**src/rtl/partition_error_monitor_if.sv**
```systemverilog
// Bundle of control, stimulus, sampled-output and result signals between the error
// monitor (slave) and the partition pair plus host that drive it (master).
interface partition_error_monitor_if #(
    parameter int IN_W  = 7,
    parameter int OUT_W = 4
);
    localparam int CNT_W = IN_W + 1;
    localparam int HAM_W = IN_W + $clog2(OUT_W + 1);
    localparam int ABS_W = IN_W + OUT_W;

    logic             start;
    logic             abort;
    logic [IN_W-1:0]  pi;
    logic [OUT_W-1:0] po_approx;
    logic [OUT_W-1:0] po_exact;
    logic             busy;
    logic             done;
    logic [CNT_W-1:0] vec_count;
    logic [CNT_W-1:0] err_count;
    logic [HAM_W-1:0] ham_sum;
    logic [ABS_W-1:0] abs_sum;
    logic [OUT_W-1:0] max_abs;

    modport master (
        output start, abort, po_approx, po_exact,
        input  pi, busy, done, vec_count, err_count, ham_sum, abs_sum, max_abs
    );

    modport slave (
        input  start, abort, po_approx, po_exact,
        output pi, busy, done, vec_count, err_count, ham_sum, abs_sum, max_abs
    );
endinterface

```
**src/rtl/partition_error_monitor.sv**
```systemverilog
// Exhaustive sweep of a partition's input space, scoring the approximate output against
// the exact reference: mismatch count, Hamming distance, absolute error sum and maximum.
module partition_error_monitor #(
    parameter int IN_W   = 7,
    parameter int OUT_W  = 4,
    parameter int SETTLE = 1
) (
    input  logic                     clk,
    input  logic                     rst,
    partition_error_monitor_if.slave bus
);
    localparam int CNT_W = IN_W + 1;
    localparam int PC_W  = $clog2(OUT_W + 1);
    localparam int HAM_W = IN_W + PC_W;
    localparam int ABS_W = IN_W + OUT_W;
    localparam logic [IN_W-1:0] PI_LAST     = {IN_W{1'b1}};
    localparam logic [7:0]      SETTLE_INIT = 8'(SETTLE);

    typedef enum logic [1:0] {
        S_IDLE   = 2'd0,
        S_WAIT   = 2'd1,
        S_SAMPLE = 2'd2,
        S_DONE   = 2'd3
    } state_t;

    function automatic logic [PC_W-1:0] popcount(input logic [OUT_W-1:0] v);
        logic [PC_W-1:0] n;
        n = '0;
        for (int i = 0; i < OUT_W; i++) begin
            n = n + PC_W'(v[i]);
        end
        return n;
    endfunction

    state_t           state_r, state_s;
    logic [IN_W-1:0]  pi_r, pi_s;
    logic [7:0]       settle_r, settle_s;
    logic             busy_r, busy_s;
    logic             done_r, done_s;
    logic [CNT_W-1:0] vec_r, vec_s;
    logic [CNT_W-1:0] err_r, err_s;
    logic [HAM_W-1:0] ham_r, ham_s;
    logic [ABS_W-1:0] abs_r, abs_s;
    logic [OUT_W-1:0] max_r, max_s;

    logic [OUT_W:0]   diff_s;
    logic [OUT_W:0]   neg_diff_s;
    logic [OUT_W-1:0] abs_diff_s;
    logic             mismatch_s;

    // Per-vector error metrics; the difference is taken one bit wider so its sign is visible.
    always_comb begin
        diff_s     = {1'b0, bus.po_approx} - {1'b0, bus.po_exact};
        neg_diff_s = {(OUT_W+1){1'b0}} - diff_s;
        mismatch_s = (bus.po_approx != bus.po_exact);
        if (diff_s[OUT_W]) begin
            abs_diff_s = neg_diff_s[OUT_W-1:0];
        end else begin
            abs_diff_s = diff_s[OUT_W-1:0];
        end
    end

    // Sweep sequencing, accumulation and status flags derived from the next state.
    always_comb begin
        state_s  = state_r;
        pi_s     = pi_r;
        settle_s = settle_r;
        vec_s    = vec_r;
        err_s    = err_r;
        ham_s    = ham_r;
        abs_s    = abs_r;
        max_s    = max_r;
        case (state_r)
            S_IDLE, S_DONE: begin
                if (bus.start) begin
                    state_s  = S_WAIT;
                    pi_s     = {IN_W{1'b0}};
                    settle_s = SETTLE_INIT;
                    vec_s    = {CNT_W{1'b0}};
                    err_s    = {CNT_W{1'b0}};
                    ham_s    = {HAM_W{1'b0}};
                    abs_s    = {ABS_W{1'b0}};
                    max_s    = {OUT_W{1'b0}};
                end else begin
                    state_s = state_r;
                end
            end
            S_WAIT: begin
                if (bus.abort) begin
                    state_s = S_DONE;
                end else if (settle_r == 8'd0) begin
                    state_s = S_SAMPLE;
                end else begin
                    settle_s = settle_r - 8'd1;
                end
            end
            S_SAMPLE: begin
                vec_s = vec_r + CNT_W'(1'b1);
                err_s = err_r + CNT_W'(mismatch_s);
                ham_s = ham_r + HAM_W'(popcount(bus.po_approx ^ bus.po_exact));
                abs_s = abs_r + ABS_W'(abs_diff_s);
                if (abs_diff_s > max_r) begin
                    max_s = abs_diff_s;
                end else begin
                    max_s = max_r;
                end
                // An abort here still scores the vector but leaves pi on it.
                if (bus.abort || (pi_r == PI_LAST)) begin
                    state_s = S_DONE;
                end else begin
                    pi_s     = pi_r + IN_W'(1'b1);
                    settle_s = SETTLE_INIT;
                    state_s  = S_WAIT;
                end
            end
            default: begin
                state_s = S_IDLE;
            end
        endcase
        if ((state_s == S_WAIT) || (state_s == S_SAMPLE)) begin
            busy_s = 1'b1;
        end else begin
            busy_s = 1'b0;
        end
        if (state_s == S_DONE) begin
            done_s = 1'b1;
        end else begin
            done_s = 1'b0;
        end
    end

    // State and result registers with synchronous reset.
    always_ff @(posedge clk) begin
        if (rst) begin
            state_r  <= S_IDLE;
            pi_r     <= {IN_W{1'b0}};
            settle_r <= 8'd0;
            busy_r   <= 1'b0;
            done_r   <= 1'b0;
            vec_r    <= {CNT_W{1'b0}};
            err_r    <= {CNT_W{1'b0}};
            ham_r    <= {HAM_W{1'b0}};
            abs_r    <= {ABS_W{1'b0}};
            max_r    <= {OUT_W{1'b0}};
        end else begin
            state_r  <= state_s;
            pi_r     <= pi_s;
            settle_r <= settle_s;
            busy_r   <= busy_s;
            done_r   <= done_s;
            vec_r    <= vec_s;
            err_r    <= err_s;
            ham_r    <= ham_s;
            abs_r    <= abs_s;
            max_r    <= max_s;
        end
    end

    assign bus.pi        = pi_r;
    assign bus.busy      = busy_r;
    assign bus.done      = done_r;
    assign bus.vec_count = vec_r;
    assign bus.err_count = err_r;
    assign bus.ham_sum   = ham_r;
    assign bus.abs_sum   = abs_r;
    assign bus.max_abs   = max_r;
endmodule

```
**src/flat_wrapper.sv**
```systemverilog
// flat-port wrapper written by rule: the top's interface ports become plain ports
module partition_error_monitor_flat 
#(
    parameter int IN_W   = 7,
    parameter int OUT_W  = 4,
    parameter int SETTLE = 1
)
  (clk, rst, bus_start, bus_abort, bus_po_approx, bus_po_exact, bus_pi, bus_busy, bus_done, bus_vec_count, bus_err_count, bus_ham_sum, bus_abs_sum, bus_max_abs);
  partition_error_monitor_if #(.IN_W(IN_W), .OUT_W(OUT_W)) bus_i ();
  input  logic clk;
  input  logic rst;
  input wire logic [$bits(bus_i.start)-1:0] bus_start;
  input wire logic [$bits(bus_i.abort)-1:0] bus_abort;
  input wire logic [$bits(bus_i.po_approx)-1:0] bus_po_approx;
  input wire logic [$bits(bus_i.po_exact)-1:0] bus_po_exact;
  output wire logic [$bits(bus_i.pi)-1:0] bus_pi;
  output wire logic [$bits(bus_i.busy)-1:0] bus_busy;
  output wire logic [$bits(bus_i.done)-1:0] bus_done;
  output wire logic [$bits(bus_i.vec_count)-1:0] bus_vec_count;
  output wire logic [$bits(bus_i.err_count)-1:0] bus_err_count;
  output wire logic [$bits(bus_i.ham_sum)-1:0] bus_ham_sum;
  output wire logic [$bits(bus_i.abs_sum)-1:0] bus_abs_sum;
  output wire logic [$bits(bus_i.max_abs)-1:0] bus_max_abs;
  assign bus_i.start = bus_start;
  assign bus_i.abort = bus_abort;
  assign bus_i.po_approx = bus_po_approx;
  assign bus_i.po_exact = bus_po_exact;
  assign bus_pi = bus_i.pi;
  assign bus_busy = bus_i.busy;
  assign bus_done = bus_i.done;
  assign bus_vec_count = bus_i.vec_count;
  assign bus_err_count = bus_i.err_count;
  assign bus_ham_sum = bus_i.ham_sum;
  assign bus_abs_sum = bus_i.abs_sum;
  assign bus_max_abs = bus_i.max_abs;
  partition_error_monitor #(.IN_W(IN_W), .OUT_W(OUT_W), .SETTLE(SETTLE)) u_core (.clk(clk), .rst(rst), .bus(bus_i));
endmodule
```
**config.mk**
```make
export PLATFORM = asap7
export DESIGN_NAME = partition_error_monitor_flat
export DESIGN_NICKNAME = d
export VERILOG_FILES = /design/src/rtl/partition_error_monitor_if.sv /design/src/rtl/partition_error_monitor.sv /design/src/flat_wrapper.sv
export SDC_FILE = /design/constraint.sdc
export NUM_CORES = 1
export LEC_CHECK = 0
export ABC_AREA = 1
export BUFFER_PORTS_ARGS = -buffer_cell BUFx2_ASAP7_75t_R
export CELL_PAD_IN_SITES_DETAIL_PLACEMENT = 0
export CELL_PAD_IN_SITES_GLOBAL_PLACEMENT = 2
export CORE_ASPECT_RATIO = 1.75
export CORE_UTILIZATION = 40
export CORNER = TC
export CTS_CLUSTER_DIAMETER = 50
export DETAILED_ROUTE_END_ITERATION = 16
export HOLD_SLACK_MARGIN = 12.0
export PLACE_DENSITY_LB_ADDON = 0.08
export SYNTH_ARGS = -nofsm -noshare
export SYNTH_HDL_FRONTEND = slang
export SYNTH_SLANG_ARGS = --single-unit
```
**constraint.sdc**
```tcl
# times in ps, capacitances in fF
create_clock -name clk -period 1105 [get_ports clk]
set_input_delay 55.25 -clock clk [delete_from_list [all_inputs] [get_ports clk]]
set_output_delay 55.25 -clock clk [all_outputs]
set_load 1 [all_outputs]
```
---- Word level (Yosys, flattened, before mapping) ----
Index checks and enable logic that the tools add are counted.
storage, ports and cells
  bits of input ports ..................... 12
  logic and storage cells ................. 72
  output and inout port bits .............. 50
  register bits ........................... 60
operators by class
  equal/unequal tests ..................... 13
  reduce and logical (&&, ||, !) cells .... 10
  bitwise logic cells ..................... 1
  mux-type cells .......................... 26
  add/subtract/negate cells ............... 11
  magnitude comparators ................... 1
operators with widths
  kind                   number
  $mux W8                5
  $pmux W8 S2            2
  $pmux W8 S3            1
  $pmux W11 S2           1
  $pmux W10 S2           1
  $mux W7                2
  $pmux W7 S2            1
  $mux W4                3
  $add A11 B4 Y11        1
  $mux W11               1
  $add A10 B3 Y10        1
  $mux W10               1
  $add A8 B1 Y8          1
  $add A8 B1 Y8 const B  1
  $eq A2 B2 Y1 const B   4
  $logic_not A8 Y1       1
  $mux W2                4
  $ne A2 B2 Y1 const B   4
  $pmux W4 S2            1
  $sub A8 B1 Y8 const B  1
  $add A7 B1 Y7 const B  1
  $eq A7 B7 Y1 const B   1
  $add A3 B1 Y3          2
  $pmux W2 S3            1
  other kinds (16)       20

---- Depth between registers and ports, before layout ----
Gate-level depths: netlist of the first run.
  depth in word-level cells ............... 7
  gate-level depth with buffers ........... 17
  depth with buffers taken out ............ 17

---- Worst setup path before layout of the first run ----
Ideal clock, no wire load.
  path type ............................... input port to flip-flop
  from .................................... input bus_po_exact[0]
  to ...................................... register u_core.abs_r[6] (netlist: u_core.bus.abs_sum[6])
  stages on the path ...................... 17
  slack ................................... 661.8 ps
  buffers on the path ..................... 0
  data arrival time ....................... 422.0 ps
  required time ........................... 1083.8 ps
  cells stage by stage .................... INVx1 -> NOR2x1 -> FAx1 -> INVx1 -> OAI21x1 -> INVx1 -> NAND2x1 -> XNOR2x1 -> INVx1 -> FAx1 -> NOR2x1 -> AOI21x1 -> OAI21x1 -> NOR2x1 -> NAND2x1 -> OA21x2 -> NOR3x1
between the ends
  word-level cells in the longest chain between the ends .. 5
RTL lines
  element                 line                            source
  start: declaration      flat_wrapper.sv:15              input wire logic [$bits(bus_i.po_exact)-1:0] bus_po_exact;
  $sub A4 B4 Y5 *         partition_error_monitor.sv:53   diff_s = {1'b0, bus.po_approx} - {1'b0, bus.po_exact};
  $sub A1 B4 Y4           partition_error_monitor.sv:54   neg_diff_s = {(OUT_W+1){1'b0}} - diff_s;
  $mux W4 *               partition_error_monitor.sv:56   if (diff_s[OUT_W]) begin
  $add A11 B4 Y11 *       partition_error_monitor.sv:101  abs_s = abs_r + ABS_W'(abs_diff_s);
  $pmux W11 S2 *          partition_error_monitor.sv:73   case (state_r)
  end signal: assignment  partition_error_monitor.sv:143  abs_r <= {ABS_W{1'b0}};
  end signal: assignment  partition_error_monitor.sv:154  abs_r <= abs_s;
  end: declaration        partition_error_monitor.sv:43   logic [ABS_W-1:0] abs_r, abs_s;
Every way passes the cells marked *; elsewhere a longest branch is shown, timed or not.
A chain may end at the register's enable or synchronous reset.

---- Final worst setup path of the first run ----
  from .................................... register u_core.state_r[0]
  to ...................................... register u_core.pi_r[3] (netlist: u_core.bus.pi[3])
between the ends
  word-level cells in the longest chain between the ends .. 4
RTL lines
  element                                                              line                            source
  start: declaration                                                   partition_error_monitor.sv:35   state_t state_r, state_s;
  start signal: assignment                                             partition_error_monitor.sv:146  state_r <= state_s;
  $eq A2 B2 Y1 or $logic_not A2 Y1 (tied branches)                     partition_error_monitor.sv:73
  $reduce_or A2 Y1                                                     partition_error_monitor.sv:73
  $ne A2 B2 Y1 (no source line) or $reduce_bool A2 Y1 (tied branches)  --
  $reduce_and A3 Y1 (no source line)                                   --
  end signal: assignment                                               partition_error_monitor.sv:136  pi_r <= {IN_W{1'b0}};
  end signal: assignment                                               partition_error_monitor.sv:147  pi_r <= pi_s;
  end: declaration                                                     partition_error_monitor.sv:36   logic [IN_W-1:0] pi_r, pi_s;
Parallel ways exist; a longest one is shown, timed or not.

==> key figures, run 1 <==
Worst setup path
  • Critical path arrival: 601 ps
  • Crit start category: flip-flop
  • Kind of critical path: flip-flop to flip-flop
  • Slowest CP cell: INVx1
  • Crit-path cells: INVx1 -> NOR2x1 -> NOR2x1 -> NOR2x1 -> BUFx3 -> INVx1 -> AO21x1 -> INVx1 -> NAND2x1 -> OR2x2 -> AOI221x1
  • CP Data Required Time: 1154 ps
  • Crit end category: flip-flop
  • Setup slack, reg-to-reg: 553 ps
  • Crit path largest cell delay: 97 ps
  • Worst-path maximum fanout: 22
  • Worst path buffer plus inverter count: 4
  • Crit-path leading delay family: buffers and inverters

Clock tree
  • # hold bufs at CTS: 0
  • Post-CTS setup buffers: 0
  • TritonCTS clock tree: built
  • Clock buffer depth: 2
  • Clk Latency, worst-skew pair: 62 ps
  • Clk sinks: 60
  • CTS clk-pin slew, worst paths: 20 ps
  • Total CTS buffers: 9
  • H-tree depth: 3
  • Post-cts sizing count: 0
  • Root Buffer: BUFx4

Floorplanning
  • Die Y: 17.5 µm
  • Initial core utilization: 40.7%
  • Io pins: 62
  • Row count: 57
  • Die width: 10.9 µm
  • Die area: 191 µm²
  • Core Area: 135 µm²

STA
  • RSZ-0062 raised after global routing: false
  • Min Clock Period, post-route: 552 ps
  • Setup violations, final: 0
  • Slew Viols, Final: 0
  • Total negative setup slack: 0 ps
  • Worst slew margin: 37.6%
  • Crit share post-route: 50.0%
  • Worst setup margin: 553 ps
  • Actual slew at the worst max-slew pin: 200 ps
  • Max Clk Rate: 1810 MHz
  • Endpoints failing hold: 0
  • Clk_skew: 3.84 ps

Route
  • DR pass1 iterations: 3
  • DR DRC count: 0
  • WL M3: 626 µm
  • Total vias in the final route: 3909
  • Wire per inst: 1.72 µm
  • Vias per cell: 6.06
  • Remaining antenna violation count: 0
  • Total Wirelength: 1.11 mm
  • DRT iter0 DRCs: 62
  • Wire length on M2: 381 µm
  • Routed wl M4: 60 µm

Synthesis
  • Commonest cells in the netlist: 81 x INVx1, 60 x DFFHQNx1, 49 x NAND2x1, 39 x NOR2x1, 30 x AOI21x1
  • Synth top area cells: DFFHQNx1 32%, NAND2x1 7.8%, INVx1 6.4%, AOI21x1 6.3%, NOR2x1 6.2%
  • Top-area cell type share of the netlist area: 31.7%
  • Mapped Nets: 483
  • Post-synth top area cell: DFFHQNx1
  • Syn Area/Cell: 0.119 µm²
  • Seq/Total Area, Yosys: 31.7%
  • Syn Std Cell Area: 55.2 µm²
  • Asr flop ratio synth: 0%
  • Synthesis Warnings: 1
  • Syn Inst Count: 465
  • Post-synth cell types: 32
  • #FFs+latches synth: 60
  • Top-count cell post-synth: INVx1
  • Top_reg_cell synth: DFFHQNx1

Flow run
  • Max-cap violations: 0

Place
  • Gpl congestion: 0.524
  • Final HPWL DP: 872 µm
  • Number of port buffers: 61
  • Pre-CTS setup slack: 550 ps

Pwr
  • Worst vdd ir: 679 µV
  • Sw Share: 34.4%
  • Pleak: 54.7 nW
  • Internal Pwr Total: 0.121 mW
  • Psw: 0.0638 mW
  • Combinational share of power: 31.5%
  • Seq pwr share: 39.7%
  • Power density cells: 2890 nW/µm²
  • Clock Power Share: 28.8%

Global route
  • GRT Overall Usage: 7.40%
  • Vias in the first global route: 3973
  • Largest net degree at the start of global routing: 25
  • Overflow after GRT: 0
  • First-pass GRT wire length: 1.82 mm

Finish
  • Layout cell share with drive strength beyond 1: 28.4%
  • Area growth syn-to-layout: 16.1%
  • Fin nets: 544
  • Ant. Diodes: 0

Outcome
  • Status: complete, no violations

Min path
  • Hold Path Class: input pin to flip-flop
[power groups by stage]
stage | Sequential, mW | Combinational [mW] | Clock, mW
global route | 0.0739 | 0.0621 | 0.0560
detailed placement | 0.0763 | 0.0592 | 0
floorplan | 0.0756 | 0.0515 | 0
CTS | 0.0736 | 0.0593 | 0.0543
global placement | 0.0763 | 0.0589 | 0
finish | 0.0736 | 0.0585 | 0.0533
[area by class of cell]
type	count	area (µm²)
clock inverters	2	0.146
fillers	783	71.4
repair buffers	63	4.62
inverters	88	3.98
clock buffers	14	1.72
flip-flops and latches	60	17.5
well taps	114	3.32
multi-input cells	304	32.8
[sequential cells by signal (all words and copies together) (netlist names)]
signal                count
u_core.bus.err_count      8
u_core.bus.max_abs        4
u_core.settle_r           8
u_core.bus.abs_sum       11
u_core.bus.pi             7
u_core.bus.busy           1
u_core.bus.ham_sum       10
u_core.bus.vec_count      8
u_core.bus.done           1
u_core.state_r            2
[worst min-delay path: cells and delay by family]
family                 cells  cell delay [ps]
AND/OR/NAND/NOR            3               47
buffers and inverters      1               17
[cell families (layout without fill, tap and decap cells)]
kind of cell	Yosys count	count (layout)	share of synthesized area [%]
xor gates and xnor gates	13	13	3.83
AOI/OAI and AO/OA	121	121	24.7
adders and majority gates	6	6	2.22
buffers and inverters	101	167	8.93
DFF	60	60	31.7
and+or+nand+nor	164	164	28.6
[per-layer routing]
| layer | part of all wire (%) | GRT usage (%) |
|---|---|---|
| M5 | 3.3 | 2.49 |
| M3 | 57 | 17.7 |
| M4 | 5.4 | 2.22 |
| M6 | 0 | 0 |
| M7 | 0 | 0 |
| M2 | 34 | 13.2 |
[stage by stage]
| stage | hold WS (ps) | instance area (µm²) | util [%] | std cells | power [mW] |
|---|---|---|---|---|---|
| after floorplan | 49.5 | 55.2 | - | 465 | 0.127 |
| final | 43.5 | 64.0 | 47.3 | 645 | 0.185 |
| after detailed placement | 51.9 | 62.2 | 45.9 | 629 | 0.135 |
| after global routing | 42.0 | 64.0 | 47.3 | 645 | 0.192 |
| after CTS | 42.3 | 64.0 | 47.3 | 645 | 0.187 |
| after global placement | 50.8 | 62.2 | 45.9 | 629 | 0.135 |
[cells in the final DEF, fill, tap and decap left out, types with 8 or more instances in the layout]
cell and n:
NOR2x1 39, AOI21x1 30, DFFHQNx1 60, BUFx2 62, NAND2x1 49, INVx1 81, AO21x1 27, AND2x2 18
OR3x1 14, AND3x1 18, OA21x2 16, BUFx4 9, OA211x2 11, NAND3x1 8, OAI21x1 20
[path summary, 6_finish.rpt]
check	start	end	cells past startpoint
min	bus_abort	u_core.bus.busy	4
max reg2reg	u_core.state_r[0]	u_core.bus.pi[3]	11
max	u_core.state_r[0]	u_core.bus.pi[3]	11
min reg2reg	u_core.bus.abs_sum[9]	u_core.bus.abs_sum[9]	1
Note: power is estimated with default switching activity, not from simulation.
==> run 2: changes to the inputs <==
--- a/config.mk
+++ b/config.mk
@@ -10,7 +10,7 @@
 export CELL_PAD_IN_SITES_DETAIL_PLACEMENT = 0
 export CELL_PAD_IN_SITES_GLOBAL_PLACEMENT = 2
 export CORE_ASPECT_RATIO = 1.75
-export CORE_UTILIZATION = 40
+export CORE_UTILIZATION = 37
 export CORNER = TC
 export CTS_CLUSTER_DIAMETER = 50
 export DETAILED_ROUTE_END_ITERATION = 16
==> constraint.sdc (replaced) <==
# times in ps, capacitances in fF
create_clock -name clk -period 524 [get_ports clk]
set_input_delay 26.2 -clock clk [delete_from_list [all_inputs] [get_ports clk]]
set_output_delay 26.2 -clock clk [all_outputs]
set_load 1 [all_outputs]
==> run 2 against run 1 <==
Net effect: power up 120%; fmax up 41%; clock power up 130%; combinational power up 120%; critical path depth down 2; clock skew up 0.87 ps; die area up 6.9%; design area up 0.91%; critical path type unchanged; core utilization down 3.1 points; largest cell class unchanged.
==> key figures, run 2 (same netlist as run 1, synthesis figures left out) <==
Outcome
  • Status: complete, no violations (unchanged)

Worst setup path
  • Crit start category: flip-flop (unchanged)
  • Crit-path leading delay family: simple AND/OR/NAND/NOR gates (was buffers and inverters)
  • Crit-path cells: INVx1 -> NOR2x1 -> NOR2x1 -> NOR2x1 -> INVx1 -> BUFx3 -> OR3x1 -> NAND2x1 -> AND3x1 (was INVx1 -> NOR2x1 -> NOR2x1 -> NOR2x1 -> BUFx3 -> INVx1 -> AO21x1 -> INVx1 -> NAND2x1 -> OR2x2 -> AOI221x1)
  • Crit path largest cell delay: 86 ps (was 97 ps)
  • Worst path buffer plus inverter count: 3 (was 4)
  • Slowest CP cell: DFFHQNx1 (was INVx1)
  • Critical path arrival: 442 ps (was 601 ps)
  • Worst-path maximum fanout: 20 (was 22)
  • CP Data Required Time: 575 ps (was 1154 ps)
  • Kind of critical path: flip-flop to flip-flop (unchanged)
  • Crit end category: flip-flop (unchanged)
  • Most Frequent Cell on Critical Path: NOR2x1

Place
  • Number of port buffers: 61 (unchanged)
  • Gpl congestion: 0.527 (was 0.524)
  • Final HPWL DP: 915 µm (was 872 µm)
  • Placed cell area: 62.6 µm² (was 62.2 µm²)

STA
  • Actual slew at the worst max-slew pin: 145 ps (was 200 ps)
  • Setup violations, final: 0 (unchanged)
  • Worst slew margin: 54.7% (was 37.6%)
  • Clk_skew: 4.71 ps (was 3.84 ps)
  • Total negative setup slack: 0 ps (unchanged)
  • RSZ-0062 raised after global routing: false (unchanged)
  • Slew Viols, Final: 0 (unchanged)
  • Crit share post-route: 74.6% (was 50.0%)
  • Min Clock Period, post-route: 391 ps (was 552 ps)
  • Endpoints failing hold: 0 (unchanged)
  • Max Clk Rate: 2560 MHz (was 1810 MHz)

Global route
  • First-pass GRT wire length: 1.90 mm (was 1.82 mm)
  • GRT Overall Usage: 7.46% (was 7.40%)
  • Vias in the first global route: 4043 (was 3973)
  • Largest net degree at the start of global routing: 24 (was 25)
  • Overflow after GRT: 0 (unchanged)

Pwr
  • Power density cells: 6210 nW/µm² (was 2890 nW/µm²)
  • Combinational share of power: 31.4% (was 31.5%)
  • Power, Total: 0.401 mW (was 0.185 mW)
  • Pleak: 55.4 nW (was 54.7 nW)
  • Clock Power Share: 29.9% (was 28.8%)
  • Internal Pwr Total: 0.260 mW (was 0.121 mW)
  • Seq pwr share: 38.7% (was 39.7%)
  • Worst vdd ir: 1670 µV (was 679 µV)
  • Psw: 0.141 mW (was 0.0638 mW)
  • Sw Share: 35.1% (was 34.4%)

Route
  • DR pass1 iterations: 4 (was 3)
  • Routed wl M4: 58 µm (was 60 µm)
  • Remaining antenna violation count: 0 (unchanged)
  • DR DRC count: 0 (unchanged)
  • Wire length on M2: 401 µm (was 381 µm)
  • WL M3: 684 µm (was 626 µm)
  • Vias per cell: 6.05 (was 6.06)
  • Total vias in the final route: 3952 (was 3909)
  • Wire per inst: 1.82 µm (was 1.72 µm)
  • Total Wirelength: 1.19 mm (was 1.11 mm)
  • DRT iter0 DRCs: 65 (was 62)

Finish
  • Multi-input logic area: 32.8 µm² (unchanged)
  • Ant. Diodes: 0 (unchanged)
  • Layout cell share with drive strength beyond 1: 29.0% (was 28.4%)
  • Most frequent cells in the layout: 81 x INVx1, 62 x BUFx2, 60 x DFFHQNx1, 49 x NAND2x1, 39 x NOR2x1 (unchanged)
  • Register area: 17.5 µm² (unchanged)
  • Util after Layout: 44.2% (was 47.3%)
  • Fillers: 846 (was 783)
  • Commonest non-fill, non-tap cell in the layout: INVx1 (unchanged)
  • Max reg flops: 11 (unchanged)
  • Area growth syn-to-layout: 17.1% (was 16.1%)
  • Fin nets: 548 (was 544)
  • Final instance area: 64.6 µm² (was 64.0 µm²)

Floorplanning
  • Row count: 59 (was 57)
  • Die Y: 18.2 µm (was 17.5 µm)
  • Die area: 204 µm² (was 191 µm²)
  • Die width: 11.2 µm (was 10.9 µm)
  • Io pins: 62 (unchanged)
  • Initial core utilization: 37.7% (was 40.7%)
  • Core Area: 146 µm² (was 135 µm²)

Clock tree
  • Root Buffer: BUFx4 (unchanged)
  • Clk sinks: 60 (unchanged)
  • Clock buffer depth: 2 (unchanged)
  • Total CTS buffers: 9 (unchanged)
  • CTS clk-pin slew, worst paths: 21 ps (was 20 ps)
  • TritonCTS clock tree: built (unchanged)
  • Post-cts sizing count: 0 (unchanged)
  • Clk Latency, worst-skew pair: 63 ps (was 62 ps)
  • H-tree depth: 3 (unchanged)

Min path
  • Hold Path Class: input pin to flip-flop (unchanged)

Flow run
  • Max-cap violations: 0 (unchanged)
## run 2: cell types whose count changed in the layout (fill, tap and decap cells not counted), sizes merged
cell / delta
BUF: +2
INV: +2
## run 2: area by class of cell
class / count / area share, %
multi-input cells: 304 / 50.7
clock inverters: 4 / 0.496
clock buffers: 12 / 2.59
repair buffers: 67 / 7.67
flip-flops and latches: 60 / 27.1
well taps: 118 / 5.32
inverters: 88 / 6.16
## run 2: repair_timing
| action | CTS | global route |
|---|---|---|
| setup buffers | 0 | 0 |
| hold endpoints to repair | 1 | 0 |
| hold buffers | 1 | 0 |
## run 2: worst paths after layout
kind | start | to | slack [ps] | depth (start not counted)
worst max register to register | u_core.state_r[0] | u_core.bus.pi[1] | 133 | 9
worst min register to register | u_core.bus.abs_sum[9] | u_core.bus.abs_sum[9] | 51 | 1
worst min-delay path | bus_start | u_core.bus.busy | 16 | 3
worst max-delay path | u_core.state_r[0] | u_core.bus.pi[1] | 133 | 9
## run 2: per-layer routing
layer / vias to the layer above / global-route usage [%] / part of all wire, %
M7: - / 0 / 0
M6: 0 / 0 / 0
M5: 0 / 2.66 / 3.5
M4: 41 / 1.87 / 4.9
M3: 119 / 17.9 / 58
M2: 2169 / 13.3 / 34
M1: 1623 / - / -
## run 2: stage by stage
stage	hold WS (ps)	std cells	worst slack (ps)
2_1_floorplan	49.5	465	110
3_3_place_gp	51.0	636	69.1
3_5_place_dp	51.4	636	63.6
4_1_cts	14.0	653	131
5_1_grt	14.7	653	108
6_report	16.0	653	133
## run 2: power groups by stage
stage	Sequential [mW]	Combinational (mW)	Clock [mW]
after floorplan	0.159	0.109	0
after global placement	0.161	0.127	0
after detailed placement	0.161	0.127	0
after CTS	0.155	0.128	0.122
after global routing	0.156	0.134	0.126
final	0.155	0.126	0.120
## run 2: worst min-delay path, stage by stage
cell	delay [ps]
BUFx2	18
OR3x1	31
AND3x1	18
